--- config.mk ---
export PLATFORM = ihp-sg13g2
export DESIGN_NAME = if_id_pipe_reg
export DESIGN_NICKNAME = d
export VERILOG_FILES = /design/src/rtl/if_id_pipe_reg.sv
export SDC_FILE = /design/constraint.sdc
export NUM_CORES = 1
export LEC_CHECK = 0
export BUFFER_PORTS_ARGS = -buffer_cell sg13g2_buf_4
export CORE_AREA = 30 30 157 160
export CTS_BUF_LIST = sg13g2_buf_4
export DETAILED_ROUTE_END_ITERATION = 10
export DIE_AREA = 0 0 187 190
export HOLD_SLACK_MARGIN = 0.06
export PLACE_DENSITY = 0.8
export SLEW_MARGIN = 25
export SYNTH_ARGS = -nofsm -noshare
export SYNTH_HDL_FRONTEND = slang
export SYNTH_SLANG_ARGS = --single-unit
--- constraint.sdc ---
create_clock -name clock -period 1.3 [get_ports clock]
set_input_delay 0.26 -clock clock [delete_from_list [all_inputs] [get_ports clock]]
set_output_delay 0.26 -clock clock [all_outputs]
set_load 0.02 [all_outputs]
--- src/rtl/if_id_pipe_reg.sv ---
// ----------------------------------------------------------------------------
// if_id_pipe_reg
//   IF/ID pipeline register for the MIPS pipeline. Carries the fetched
//   instruction, its PC and PC+PC_INC from fetch to decode behind a
//   valid/ready handshake, with backpressure, synchronous flush and
//   asynchronous active-low reset. Latency is one cycle and the stage
//   sustains one instruction per cycle.
//
//   Optional feature macro: IF_ID_SKID_EN
//     defined   : one-entry skid register behind the output register, so
//                 in_ready comes straight from a flop (in_ready = !skid_valid).
//     undefined : the output register is the only storage and
//                 in_ready = !out_valid || out_ready (combinational).
//
// Parameters
//   INSTR_W    instruction width
//   ADDR_W     PC width
//   PC_INC     increment added to in_pc to form out_pc_next
//   NOP_INSTR  value on out_instr while the stage is empty or flushed
//
// Ports
//   clock        in   rising-edge clock
//   reset_n      in   asynchronous reset, active-low
//   in_valid     in   fetch presents a valid instruction
//   in_ready     out  stage can accept this cycle
//   in_instr     in   fetched instruction
//   in_pc        in   PC of the fetched instruction
//   flush        in   squash every held instruction (taken branch/jump)
//   out_valid    out  decode-side data valid
//   out_ready    in   decode accepts this cycle
//   out_instr    out  held instruction (NOP_INSTR when empty)
//   out_pc       out  held PC (keeps last value when empty)
//   out_pc_next  out  held PC + PC_INC, wrapping modulo 2^ADDR_W
// ----------------------------------------------------------------------------
module if_id_pipe_reg #(
    parameter int unsigned          INSTR_W   = 32,
    parameter int unsigned          ADDR_W    = 32,
    parameter int unsigned          PC_INC    = 4,
    parameter logic [INSTR_W-1:0]   NOP_INSTR = '0
) (
    input  logic                clock,
    input  logic                reset_n,
    input  logic                in_valid,
    output logic                in_ready,
    input  logic [INSTR_W-1:0]  in_instr,
    input  logic [ADDR_W-1:0]   in_pc,
    input  logic                flush,
    output logic                out_valid,
    input  logic                out_ready,
    output logic [INSTR_W-1:0]  out_instr,
    output logic [ADDR_W-1:0]   out_pc,
    output logic [ADDR_W-1:0]   out_pc_next
);

    logic               out_valid_q,   out_valid_d;
    logic [INSTR_W-1:0] out_instr_q,   out_instr_d;
    logic [ADDR_W-1:0]  out_pc_q,      out_pc_d;
    logic [ADDR_W-1:0]  out_pc_next_q, out_pc_next_d;

    logic [ADDR_W-1:0]  in_pc_next;
    logic               accept;
    logic               out_free;

    // Truncation to ADDR_W bits gives the required wrap (no carry-out).
    assign in_pc_next = in_pc + ADDR_W'(PC_INC);

    // Output register may be overwritten at this edge: empty or being consumed.
    assign out_free = !out_valid_q || out_ready;
    assign accept   = in_valid && in_ready;

`ifdef IF_ID_SKID_EN
    logic               skid_valid_q,   skid_valid_d;
    logic [INSTR_W-1:0] skid_instr_q,   skid_instr_d;
    logic [ADDR_W-1:0]  skid_pc_q,      skid_pc_d;
    logic [ADDR_W-1:0]  skid_pc_next_q, skid_pc_next_d;

    // Depends only on a flop, so no combinational path from out_ready.
    assign in_ready = !skid_valid_q;

    always_comb begin
        // NOTE: every signal gets a hold default first so no branch can infer a latch.
        out_valid_d    = out_valid_q;
        out_instr_d    = out_instr_q;
        out_pc_d       = out_pc_q;
        out_pc_next_d  = out_pc_next_q;
        skid_valid_d   = skid_valid_q;
        skid_instr_d   = skid_instr_q;
        skid_pc_d      = skid_pc_q;
        skid_pc_next_d = skid_pc_next_q;

        if (flush) begin
            out_valid_d  = 1'b0;
            out_instr_d  = NOP_INSTR;
            skid_valid_d = 1'b0;
        end else if (out_free) begin
            if (skid_valid_q) begin
                // Older skid entry goes first; in_ready was low so nothing new arrives.
                out_valid_d   = 1'b1;
                out_instr_d   = skid_instr_q;
                out_pc_d      = skid_pc_q;
                out_pc_next_d = skid_pc_next_q;
                skid_valid_d  = 1'b0;
            end else if (accept) begin
                out_valid_d   = 1'b1;
                out_instr_d   = in_instr;
                out_pc_d      = in_pc;
                out_pc_next_d = in_pc_next;
            end else begin
                out_valid_d = 1'b0;
                out_instr_d = NOP_INSTR;
            end
        end else if (accept) begin
            // Output is stalled: park the new instruction in the skid register.
            skid_valid_d   = 1'b1;
            skid_instr_d   = in_instr;
            skid_pc_d      = in_pc;
            skid_pc_next_d = in_pc_next;
        end
    end

    always_ff @(posedge clock or negedge reset_n) begin
        if (!reset_n) begin
            skid_valid_q <= 1'b0;
        end else begin
            skid_valid_q <= skid_valid_d;
        end
    end

    // NOTE: skid payload has no reset; skid_valid_q alone decides whether it is used.
    always_ff @(posedge clock) begin
        skid_instr_q   <= skid_instr_d;
        skid_pc_q      <= skid_pc_d;
        skid_pc_next_q <= skid_pc_next_d;
    end
`else
    assign in_ready = out_free;

    always_comb begin
        // NOTE: every signal gets a hold default first so no branch can infer a latch.
        out_valid_d   = out_valid_q;
        out_instr_d   = out_instr_q;
        out_pc_d      = out_pc_q;
        out_pc_next_d = out_pc_next_q;

        if (flush) begin
            out_valid_d = 1'b0;
            out_instr_d = NOP_INSTR;
        end else if (accept) begin
            out_valid_d   = 1'b1;
            out_instr_d   = in_instr;
            out_pc_d      = in_pc;
            out_pc_next_d = in_pc_next;
        end else if (out_free) begin
            // Consumed (or already empty) with nothing new: show NOP, keep PCs.
            out_valid_d = 1'b0;
            out_instr_d = NOP_INSTR;
        end
    end
`endif

    // NOTE: non-blocking assignments so every flop samples pre-edge values.
    always_ff @(posedge clock or negedge reset_n) begin
        if (!reset_n) begin
            out_valid_q   <= 1'b0;
            out_instr_q   <= NOP_INSTR;
            out_pc_q      <= '0;
            out_pc_next_q <= '0;
        end else begin
            out_valid_q   <= out_valid_d;
            out_instr_q   <= out_instr_d;
            out_pc_q      <= out_pc_d;
            out_pc_next_q <= out_pc_next_d;
        end
    end

    assign out_valid   = out_valid_q;
    assign out_instr   = out_instr_q;
    assign out_pc      = out_pc_q;
    assign out_pc_next = out_pc_next_q;

endmodule

# [Word level (Yosys, flattened, before mapping)]
# Index checks and enable logic that the tools add are counted.
# W data, S select, Z words.
[totals] regBits=97 in_bits=69
[classes] n_addsub=1 muxes=6 bitwise_logic=1 reduce_logical=5
[ops] operator="$mux W32" count=3
[ops] operator="$add A32 B3 Y32 const B" count=1
[ops] operator="$mux W1" count=3
[ops] operator="$reduce_bool A3 Y1" count=1
[ops] operator="$reduce_and A2 Y1" count=1
[ops] operator="$logic_and A1 B1 Y1" count=1
[ops] operator="$logic_not A1 Y1" count=1
[ops] operator="$logic_or A1 B1 Y1" count=1
[ops] operator="$not A1 Y1" count=1

# [Longest topological paths before layout]
# Gate-level depths: netlist of the first run.
[logic_depth] word_depth=5 depth_mapped=8

# [Worst setup path before layout of the first run]
# OpenSTA, ideal clock, no wires.
[synth_path] path_kind="in2reg" startpoint="in in_pc[4]" endpoint="reg out_pc_next_q[29], in the netlist out_pc_next[29]" t_arrival_ps=1053 setup_slack_ps=128 path_stages=7 path_buffers=3 cell_sequence="nand4_1 -> buf_4 -> or4_1 -> buf_4 -> buf_8 -> or4_1 -> nand3_1"
[synth_between] elab_chain_cells=1
[synth_lines] item="start, declared" line="46" text="input logic [ADDR_W-1:0] in_pc,"
[synth_lines] item="$add A32 B3 Y32" line="65" text="assign in_pc_next = in_pc + ADDR_W'(PC_INC);"
[synth_lines] item="end signal, assigned" line="172" text="out_pc_next_q <= out_pc_next_d;"
[synth_lines] item="end, declared" line="58" text="logic [ADDR_W-1:0] out_pc_next_q, out_pc_next_d;"
# No other way between the ends.
# A chain may end at the register's enable or synchronous reset.

# [Final worst setup path of the first run]
[layout_path] startpoint="reg out_valid_q, in the netlist out_valid" endpoint="reg out_pc_q[0], in the netlist out_pc[0]"
[layout_between] elab_chain_cells=4
[layout_lines] item="start, declared" line="55" text="logic out_valid_q, out_valid_d;"
[layout_lines] item="start signal, assigned" line="169" text="out_valid_q <= out_valid_d;"
[layout_lines] item="$logic_not A1 Y1" line="68" text="assign out_free = !out_valid_q || out_ready;"
[layout_lines] item="$logic_or A1 B1 Y1" line="68"
[layout_lines] item="$logic_and A1 B1 Y1" line="69" text="assign accept = in_valid && in_ready;"
[layout_lines] item="$reduce_and A2 Y1 (no line)"
[layout_lines] item="end signal, assigned" line="171" text="out_pc_q <= out_pc_d;"
[layout_lines] item="end, declared" line="57" text="logic [ADDR_W-1:0] out_pc_q, out_pc_d;"
# No other way between the ends.

==> impl_metrics.py, run 1 <==
metrics = {
    "yosys": {
        "synth_top_flop_cell": "dfrbpq_1",
        "ys_ff_latch": 95,
        "synth_nets": 487,
        "yosysSeqAreaShare_pct": 59.5,
        "yosys.cell_types.count": 26,
        "yosys_warnings": 1,
        "syn-cell-area_um2": 7820,
        "syn_inst": 418,
        "mean_syn_cell_area_um2": 18.7,
    },
    "final_layout": {
        "final_nets": 712,
        "final-instance-count-excl-fill": 642,
        "layout.cells.most_common": "buf_4",
        "post_route_cells_drive_above_1_share_pct": 33.0,
        "final_util_pct": 66.7,
        "layout-area-overhead-vs-synth_pct": 39.0,
        "antenna-diode-count": 0,
        "mostFrequentLayoutCells": "buf_4, dfrbpq_1, inv_1, buf_1, nand2_1",
    },
    "floorplan": {
        "ios": 167,
        "start_util_pct": 48.0,
        "taps": 0,
        "die-height_um": 190,
        "die-area_um2": 35500,
        "die_x_um": 187,
        "placement_rows": 34,
        "placeableCoreArea_um2": 16300,
    },
    "timing": {
        "fmaxAchievable_mhz": 908,
        "hold_violations": 0,
        "clock-skew-final_ns": 0.00362,
        "final.period_utilization_pct": 84.7,
        "hold_slack_ns": 0.106,
        "slew_violations": 0,
        "period_minus_slack_ns": 1.10,
        "max_slew.worst_pin.slew_ns": 0.230,
        "final_setup_violation_count": 0,
        "number_of_max_fanout_violations_in_the_final_report": 1,
        "max_slew_margin_pct": 90.8,
        "grt_setup_unrepaired": "false",
        "final.setup.worst_slack_ns": 0.199,
    },
    "critical_path": {
        "r2r.worst_path.cells": 5,
        "kind_of_cell_with_the_highest_combined_delay_on_the_critical_path": "buffers and inverters",
        "rrSetupSlack_ns": 0.20,
        "cp_data_arrival_time_ns": 1.27,
        "timing.critical_path.mode_cell": "buf_1",
        "worstPathMaxFanout": 8,
        "worstSetupPathDepth": 5,
        "cp_slowest_stage_delay_ns": 0.22,
        "crit_path_start_kind": "register",
        "worstSetupPathType": "register to register",
        "cell_chain_of_the_critical_path": "nor2b_2 -> nor2_1 -> buf_1 -> buf_1 -> mux2_1",
        "worst_path_max_delay_cell": "buf_1",
        "critPathCaptureType": "register",
        "path_buf_inv": 2,
        "critPathRequiredTime_ns": 1.47,
    },
    "clocking": {
        "clock_transition_at_the_registers_of_the_reported_paths_ns": 0.05,
        "cts_buffers": 17,
        "clk-insertion-delay-late_ns": 0.29,
        "clock-root-buffer": "buf_4",
        "cts_tree": "done",
        "clock_tree.buffer_depth": 2,
        "cts.htree.levels": 4,
        "cts_num_sinks": 95,
    },
    "detailed_routing": {
        "wire_per_inst_um": 31.8,
        "drt_first_iter_violations": 137,
        "num_vias": 3805,
        "wirelength_um": 20400,
        "drt_pre_antenna_iters": 4,
        "vias_per_cell": 5.93,
        "detail_route.drc_violations": 0,
        "antenna_left": 0,
    },
    "status": {
        "violations": "max-fanout violations",
        "outcome": "finished, violations left",
    },
    "placed_design": {
        "placedCellCount": 624,
        "routabilityCongestion": 0.611,
        "number_of_port_buffers": 166,
        "pre_cts_ws_ns": -0.0442,
        "dp_hpwl_um": 17300,
    },
    "hold_path": {
        "hold_path_depth": 2,
        "worstHoldPathType": "input port to register",
    },
    "power_and_ir_drop": {
        "power_leakage_nw": 427,
        "peakVddDrop_mv": 10.6,
        "total_power_mw": 6.75,
        "p_per_area_nw_per_um2": 621,
    },
    "grt": {
        "grt_overflow_total": 0,
        "number_of_global_route_vias_before_repair": 4022,
        "gr-usage-all-layers_pct": 7.53,
        "antenna_found_initial": 0,
        "maximum_number_of_pins_on_one_net_before_global_route_repair": 17,
        "wire_length_of_the_first_global_routing_pass_um": 29700,
    },
    "run": {
        "max_cap_viol_count": 0,
    },
}
## per-layer routing
metal,track usage [%],wire length [um]
Metal3,12.7,9740
Metal2,17.9,10300
Metal5,0,0
Metal4,0,356
## what timing repair did
item	CTS	global route
endpoints found under the setup margin	0	12
setup buffers	0	0
hold buffers	0	0
resized for setup	0	2
## state kept, by name, indices dropped and copies added (netlist names)
signal,count
out_instr,32
out_pc_next,30
out_pc,32
out_valid,1
## cell usage after synthesis, types with 2 or more instances
library cell	count	share of area, %
a21o_1	15	2.4
a21oi_1	3	0.35
a22oi_1	32	4.4
and2_1	5	0.58
and3_1	3	0.49
and4_1	2	0.37
buf_1	12	1.1
buf_2	14	1.6
buf_4	3	0.56
dfrbpq_1	95	60
inv_1	50	3.5
mux2_1	17	3.9
nand2_1	36	3.3
nand2b_1	2	0.23
nand3_1	24	2.8
nand4_1	16	2.2
nor2_1	3	0.28
nor2b_1	3	0.35
nor3_1	16	1.9
nor4_1	6	0.84
o21ai_1	30	3.5
or2_1	2	0.23
or4_1	14	2.6
xnor2_1	7	1.3
xor2_1	7	1.3
## through the flow
step	setup TNS [ns]	area, um^2
after floorplan	0	7820
final	0	10900
after global placement	0	10600
after CTS	0	10900
after detailed placement	-0.367	10600
after global routing	0	10900
## layout make-up
cell class                      instances  area (um^2)
Timing Repair Buffer                  236         3070
Clock inverter                          1         5.44
Fill cell                             769         5420
Clock buffer                           17          247
Sequential cell                        95         4650
Multi-Input combinational cell        243         2620
Inverter                               50          272
## logic make-up after synthesis
logic type      synth area share (%)
simple gates                    16.2
flops                           59.5
compound gates                  10.7
buf+inv                         7.08
mux                             3.94
xor+xnor                        2.60
## where the power goes
group          switching [mW]  internal, mW
registers               0.125          4.33
clock network           0.614         0.480
logic                   0.586         0.608
total                    1.33          5.42
## worst paths after layout
check	start	end
worst min-delay path	flush	out_valid
worst max-delay path	out_valid	out_pc[0]
worst min register to register	out_pc_next[7]	out_pc_next[7]
worst max register to register	out_valid	out_pc[0]
max in group asynchronous	reset_n	out_pc[7]
min in group asynchronous	reset_n	out_instr[14]
Note: power is estimated with default switching activity, not from simulation.
==> run 2: changes to the inputs <==
--- a/config.mk
+++ b/config.mk
@@ -6,10 +6,10 @@
 export NUM_CORES = 1
 export LEC_CHECK = 0
 export BUFFER_PORTS_ARGS = -buffer_cell sg13g2_buf_4
-export CORE_AREA = 30 30 157 160
+export CORE_AREA = 30 30 160 163
 export CTS_BUF_LIST = sg13g2_buf_4
 export DETAILED_ROUTE_END_ITERATION = 10
-export DIE_AREA = 0 0 187 190
+export DIE_AREA = 0 0 190 193
 export HOLD_SLACK_MARGIN = 0.06
 export PLACE_DENSITY = 0.8
 export SLEW_MARGIN = 25
==> constraint.sdc (replaced) <==
create_clock -name clock -period 1 [get_ports clock]
set_input_delay 0.2 -clock clock [delete_from_list [all_inputs] [get_ports clock]]
set_output_delay 0.2 -clock clock [all_outputs]
set_load 0.02 [all_outputs]
==> run 2 against run 1 <==
- flip-flop and latch count unchanged
- register-to-register slack lost 0.26 ns
- global-route usage grew 0.13 points
- sequential power rose by 30%
- die area grew 3.2%
- count of clock-buffer cells in the layout unchanged
- first-iteration DRC count increased by 32%
- worst hold slack got worse by 0.020 ns
- largest cell class unchanged
- the run ends with max-fanout violations, negative setup slack unresolved
- worst setup slack worse by 0.26 ns
- power rose by 34%
- clock skew increased by 0.0023 ns
- maximum frequency increased by 3.7%
==> impl_metrics.py, run 2 (synthesized netlist as in run 1, its figures left out) <==
metrics = {
    "final_layout": {
        "final_nets": 772,
        "mostFrequentLayoutCells": "buf_4, dfrbpq_1, buf_1, inv_1, a22oi_1",
        "layout-area-overhead-vs-synth_pct": 55.1,
        "fillCellCount": 734,
        "final_util_pct": 70.8,
        "antenna-diode-count": 0,
        "post_route_cells_drive_above_1_share_pct": 37.0,
        "layout.cells.most_common": "buf_4",
        "fin_area_um2": 12100,
    },
    "grt": {
        "wire_length_of_the_first_global_routing_pass_um": 31400,
        "antenna_found_initial": 0,
        "number_of_global_route_vias_before_repair": 4295,
        "grt_overflow_total": 0,
        "gr-usage-all-layers_pct": 7.66,
        "maximum_number_of_pins_on_one_net_before_global_route_repair": 17,
    },
    "detailed_routing": {
        "drt_pre_antenna_iters": 5,
        "detail_route.drc_violations": 0,
        "num_vias": 4216,
        "wirelength_um": 21800,
        "wire_per_inst_um": 31.1,
        "vias_per_cell": 6.01,
        "drt_first_iter_violations": 181,
        "antenna_left": 0,
    },
    "floorplan": {
        "start_util_pct": 45.6,
        "placeableCoreArea_um2": 17100,
        "ios": 167,
        "placement_rows": 35,
        "die-height_um": 193,
        "die-area_um2": 36700,
        "die_x_um": 190,
        "taps": 0,
    },
    "status": {
        "violations": "max-fanout violations, negative setup slack",
        "outcome": "finished, violations left",
    },
    "timing": {
        "hold_violations": 0,
        "period_minus_slack_ns": 1.06,
        "final.period_utilization_pct": 106,
        "max_slew.worst_pin.slew_ns": 0.233,
        "max_slew_margin_pct": 90.7,
        "final_setup_violation_count": 35,
        "number_of_max_fanout_violations_in_the_final_report": 1,
        "clock-skew-final_ns": 0.00592,
        "grt_setup_unrepaired": "true",
        "final.setup.worst_slack_ns": -0.0616,
        "fmaxAchievable_mhz": 942,
        "slew_violations": 0,
    },
    "clocking": {
        "cts_buffers": 17,
        "clk-insertion-delay-late_ns": 0.29,
        "clock_tree.buffer_depth": 2,
        "clock_transition_at_the_registers_of_the_reported_paths_ns": 0.05,
        "cts_num_sinks": 95,
        "clock-root-buffer": "buf_4",
        "cts.htree.levels": 4,
        "cts_tree": "done",
    },
    "critical_path": {
        "cp_data_arrival_time_ns": 1.23,
        "crit_path_start_kind": "register",
        "worstSetupPathType": "register to register",
        "critPathCaptureType": "register",
        "worstPathMaxFanout": 8,
        "critPathRequiredTime_ns": 1.17,
    },
    "run": {
        "max_cap_viol_count": 0,
    },
    "placed_design": {
        "dp_hpwl_um": 17800,
        "routabilityCongestion": 0.606,
        "placement.cell_area_um2": 11200,
        "number_of_port_buffers": 166,
    },
    "hold_path": {
        "worstHoldPathType": "input port to register",
    },
    "power_and_ir_drop": {
        "peakVddDrop_mv": 7.93,
        "power_leakage_nw": 438,
        "p_per_area_nw_per_um2": 744,
    },
}
==> run 2: path summary, 6_finish.rpt <==
path / startpoint / depth (start not counted) / end / slack, ns
min in group asynchronous: reset_n / 1 / out_pc[16] / 0.12
worst min register to register: out_pc_next[7] / 2 / out_pc_next[7] / 0.29
worst max-delay path: out_valid / 6 / out_pc_next[20] / -0.06
worst max register to register: out_valid / 6 / out_pc_next[20] / -0.06
max in group asynchronous: reset_n / 3 / out_pc_next[2] / 0.51
worst min-delay path: in_instr[15] / 3 / out_instr[15] / 0.09
==> run 2: area by class of cell <==
class | instances | area, um^2 | share of cell area, %
flip-flops and latches | 95 | 4650 | 38.4
repair buffers | 296 | 4250 | 35.0
multi-input cells | 243 | 2690 | 22.2
inverters | 50 | 285 | 2.35
clock buffers | 17 | 247 | 2.03
clock inverters | 1 | 5.44 | 0.0449
==> run 2: timing repair <==
| action | 4_1_cts | 5_1_grt |
|---|---|---|
| endpoints found under the setup margin | 55 | 86 |
| setup buffers | 8 | 2 |
| gates resized for setup | 30 | 42 |
| hold endpoints to repair | 0 | 5 |
| hold buffers | 0 | 5 |
| pin swaps | 13 | 43 |
==> run 2: power by group <==
| part | internal, mW | switching [mW] |
|---|---|---|
| Sequential | 5.63 | 0.177 |
| Combinational | 0.964 | 0.809 |
| Clock | 0.624 | 0.815 |
==> run 2: critical path, stage by stage, from the launching register on <==
cell,delay [ns]
dfrbpq_1,0.18
nor2b_2,0.08
buf_2,0.09
or2_2,0.22
buf_4,0.13
or4_1,0.20
nand3_1,0.05
==> run 2: routing by layer <==
layer   global-route usage, %  wire, um  share of wire (%)
Metal3                   12.9     10200                 47
Metal2                   18.3     10800                 50
Metal5                      0         0                  0
Metal4                 0.0494       765                3.5
==> run 2: metrics by stage <==
stage	setup slack (ns)	power [mW]	hold WS, ns	instances	TNS (ns)
6_report	-0.0616	9.02	0.0862	702	-0.976
4_1_cts	-0.0517	9.00	0.0652	695	-0.681
5_1_grt	-0.116	9.35	0.0604	702	-5.04
2_1_floorplan	-0.0753	6.44	0.253	418	-1.09
3_3_place_gp	-0.262	7.48	0.277	669	-11.02
3_5_place_dp	-0.259	7.52	0.279	669	-10.63
==> run 3: changes to the inputs <==
--- a/config.mk
+++ b/config.mk
@@ -6,12 +6,12 @@
 export NUM_CORES = 1
 export LEC_CHECK = 0
 export BUFFER_PORTS_ARGS = -buffer_cell sg13g2_buf_4
-export CORE_AREA = 30 30 160 163
+export CORE_AREA = 30 30 147 179
 export CTS_BUF_LIST = sg13g2_buf_4
 export DETAILED_ROUTE_END_ITERATION = 10
-export DIE_AREA = 0 0 190 193
+export DIE_AREA = 0 0 177 209
 export HOLD_SLACK_MARGIN = 0.06
-export PLACE_DENSITY = 0.8
+export PLACE_DENSITY = 0.79
 export SLEW_MARGIN = 25
 export SYNTH_ARGS = -nofsm -noshare
 export SYNTH_HDL_FRONTEND = slang
==> run 3 against run 2 <==
- the flow still finishes with violations (max-fanout violations, negative setup slack)
- non-clock buffer count is 2 higher
- sequential power about the same
- utilization shrank 0.17 points
- count of clock-buffer cells in the layout is the same
- die area is 0.88% higher
- register-to-register slack improved by 0.04 ns
- global-route usage rose by 0.13 points
==> impl_metrics.py, run 3 (synthesized netlist as in run 1, its figures left out) <==
metrics = {
    "status": {
        "outcome": "finished, violations left",
        "violations": "max-fanout violations, negative setup slack",
    },
    "detailed_routing": {
        "detail_route.drc_violations": 0,
        "wl_metal4_um": 651,
        "num_vias": 4210,
        "metal2_length_um": 11800,
        "drt_pre_antenna_iters": 4,
        "drt_first_iter_violations": 219,
        "antenna_left": 0,
        "metal3_wirelength_um": 9610,
        "vias_per_cell": 5.98,
        "wire_per_inst_um": 31.4,
        "wirelength_um": 22100,
    },
    "clocking": {
        "clock_transition_at_the_registers_of_the_reported_paths_ns": 0.05,
        "clock-root-buffer": "buf_4",
        "clk-insertion-delay-late_ns": 0.29,
        "clock_tree.buffer_depth": 2,
        "cts.htree.levels": 4,
        "cts_buffers": 17,
        "cts_tree": "done",
        "cts_num_sinks": 95,
    },
    "final_layout": {
        "antenna-diode-count": 0,
        "layout.cells.most_common": "buf_4",
        "layout-area-overhead-vs-synth_pct": 55.2,
        "post_route_cells_drive_above_1_share_pct": 37.9,
        "final_nets": 774,
        "mostFrequentLayoutCells": "buf_4, dfrbpq_1, buf_1, inv_1, a22oi_1",
        "fin_area_um2": 12100,
        "fillCellCount": 772,
    },
    "timing": {
        "number_of_max_fanout_violations_in_the_final_report": 1,
        "hold_violations": 0,
        "max_slew_margin_pct": 91.7,
        "slew_violations": 0,
        "setup_tns_ns": -0.200,
        "final_setup_violation_count": 19,
        "final.setup.worst_slack_ns": -0.0277,
        "grt_setup_unrepaired": "true",
        "fmaxAchievable_mhz": 973,
        "period_minus_slack_ns": 1.03,
        "clock-skew-final_ns": 0.00649,
        "final.period_utilization_pct": 103,
        "max_slew.worst_pin.slew_ns": 0.209,
    },
    "critical_path": {
        "cell_chain_of_the_critical_path": "nor2b_2 -> buf_2 -> inv_4 -> buf_8",
        "critPathCaptureType": "primary output",
        "worstPathMaxFanout": 3,
        "worstSetupPathType": "register to primary output",
        "worstReg2RegEnd": "out_pc[3]",
        "worst_path_max_delay_cell": "dfrbpq_1",
        "regToRegStartpoint": "out_valid",
        "path_buf_inv": 3,
        "critPathRequiredTime_ns": 0.80,
        "rrSetupSlack_ns": -0.02,
        "crit_path_start_kind": "register",
        "cp_data_arrival_time_ns": 0.83,
        "cp_slowest_stage_delay_ns": 0.19,
        "r2r.worst_path.cells": 6,
        "kind_of_cell_with_the_highest_combined_delay_on_the_critical_path": "buffers and inverters",
    },
    "floorplan": {
        "die_x_um": 177,
        "die-height_um": 209,
        "ios": 167,
        "taps": 0,
        "start_util_pct": 45.5,
        "die-area_um2": 37000,
        "placeableCoreArea_um2": 17200,
        "placement_rows": 39,
    },
    "placed_design": {
        "number_of_port_buffers": 166,
        "routabilityCongestion": 0.586,
        "placement.cell_area_um2": 11100,
        "dp_hpwl_um": 18300,
    },
    "power_and_ir_drop": {
        "power_leakage_nw": 430,
        "peakVddDrop_mv": 22.9,
        "p_per_area_nw_per_um2": 743,
    },
    "grt": {
        "antenna_found_initial": 0,
        "wire_length_of_the_first_global_routing_pass_um": 32300,
        "grt_overflow_total": 0,
        "maximum_number_of_pins_on_one_net_before_global_route_repair": 17,
        "number_of_global_route_vias_before_repair": 4322,
        "gr-usage-all-layers_pct": 7.79,
    },
    "hold_path": {
        "hp-start": "in_valid",
        "worstHoldPathType": "input port to register",
        "hold_path_depth": 3,
        "hold-path-endpoint": "out_valid",
    },
    "run": {
        "max_cap_viol_count": 0,
    },
}
-- run 3: area by class of cell --
type	count	area [um^2]	area share, %
multi-input cells	243	2690	22.1
flip-flops and latches	95	4650	38.3
inverters	50	278	2.29
clock inverters	1	5.44	0.0448
repair buffers	298	4270	35.1
clock buffers	17	247	2.03
-- run 3: how the worst max path moves through the flow --
stage                          from               to  cells past startpoint
after CTS                 out_valid         in_ready                      4
after detailed placement   in_pc[3]  out_pc_next[29]                      7
after global placement     in_pc[3]  out_pc_next[21]                      7
after floorplan            in_pc[3]  out_pc_next[28]                      7
final                     out_valid         in_ready                      4
after global routing      out_valid         in_ready                      4
-- run 3: per-layer routing --
layer / GRT usage [%] / share of wire, % / vias to the layer above
Metal1: - / - / 2118
Metal2: 19.7 / 54 / 1998
Metal3: 11.9 / 44 / 94
Metal4: 0.376 / 2.9 / 0
Metal5: 0 / 0 / -
-- run 3: stage by stage --
| step | worst slack [ns] | power, mW | hold WS [ns] | util (%) | instances |
|---|---|---|---|---|---|
| 2_1_floorplan | -0.0753 | 6.44 | 0.253 | - | 418 |
| 3_5_place_dp | -0.335 | 7.52 | 0.279 | 64.7 | 667 |
| 3_3_place_gp | -0.327 | 7.47 | 0.275 | 64.7 | 667 |
| 5_1_grt | -0.110 | 9.34 | 0.0630 | 70.6 | 704 |
| 6_report | -0.0277 | 9.02 | 0.0853 | 70.6 | 704 |
| 4_1_cts | -0.0282 | 8.96 | 0.0686 | 66.8 | 692 |
-- run 3: what timing repair did --
action / CTS / global route
endpoints found under the setup margin: 32 / 82
hold buffers: 0 / 3
hold endpoints to repair: 0 / 3
setup buffers: 7 / 9
resized for setup: 9 / 58
pin swaps: 4 / 39
-- run 3: power by group --
part           internal [mW]  switching [mW]  total, mW
logic                  0.968           0.808       1.78
clock network          0.624           0.808       1.43
registers               5.64           0.176       5.81
total                   7.23            1.79       9.02
-- run 3: tightest hold or removal path, cell delays in order --
cell and delay, ns:
buf_4 0.06, inv_1 0.03, a21oi_1 0.05
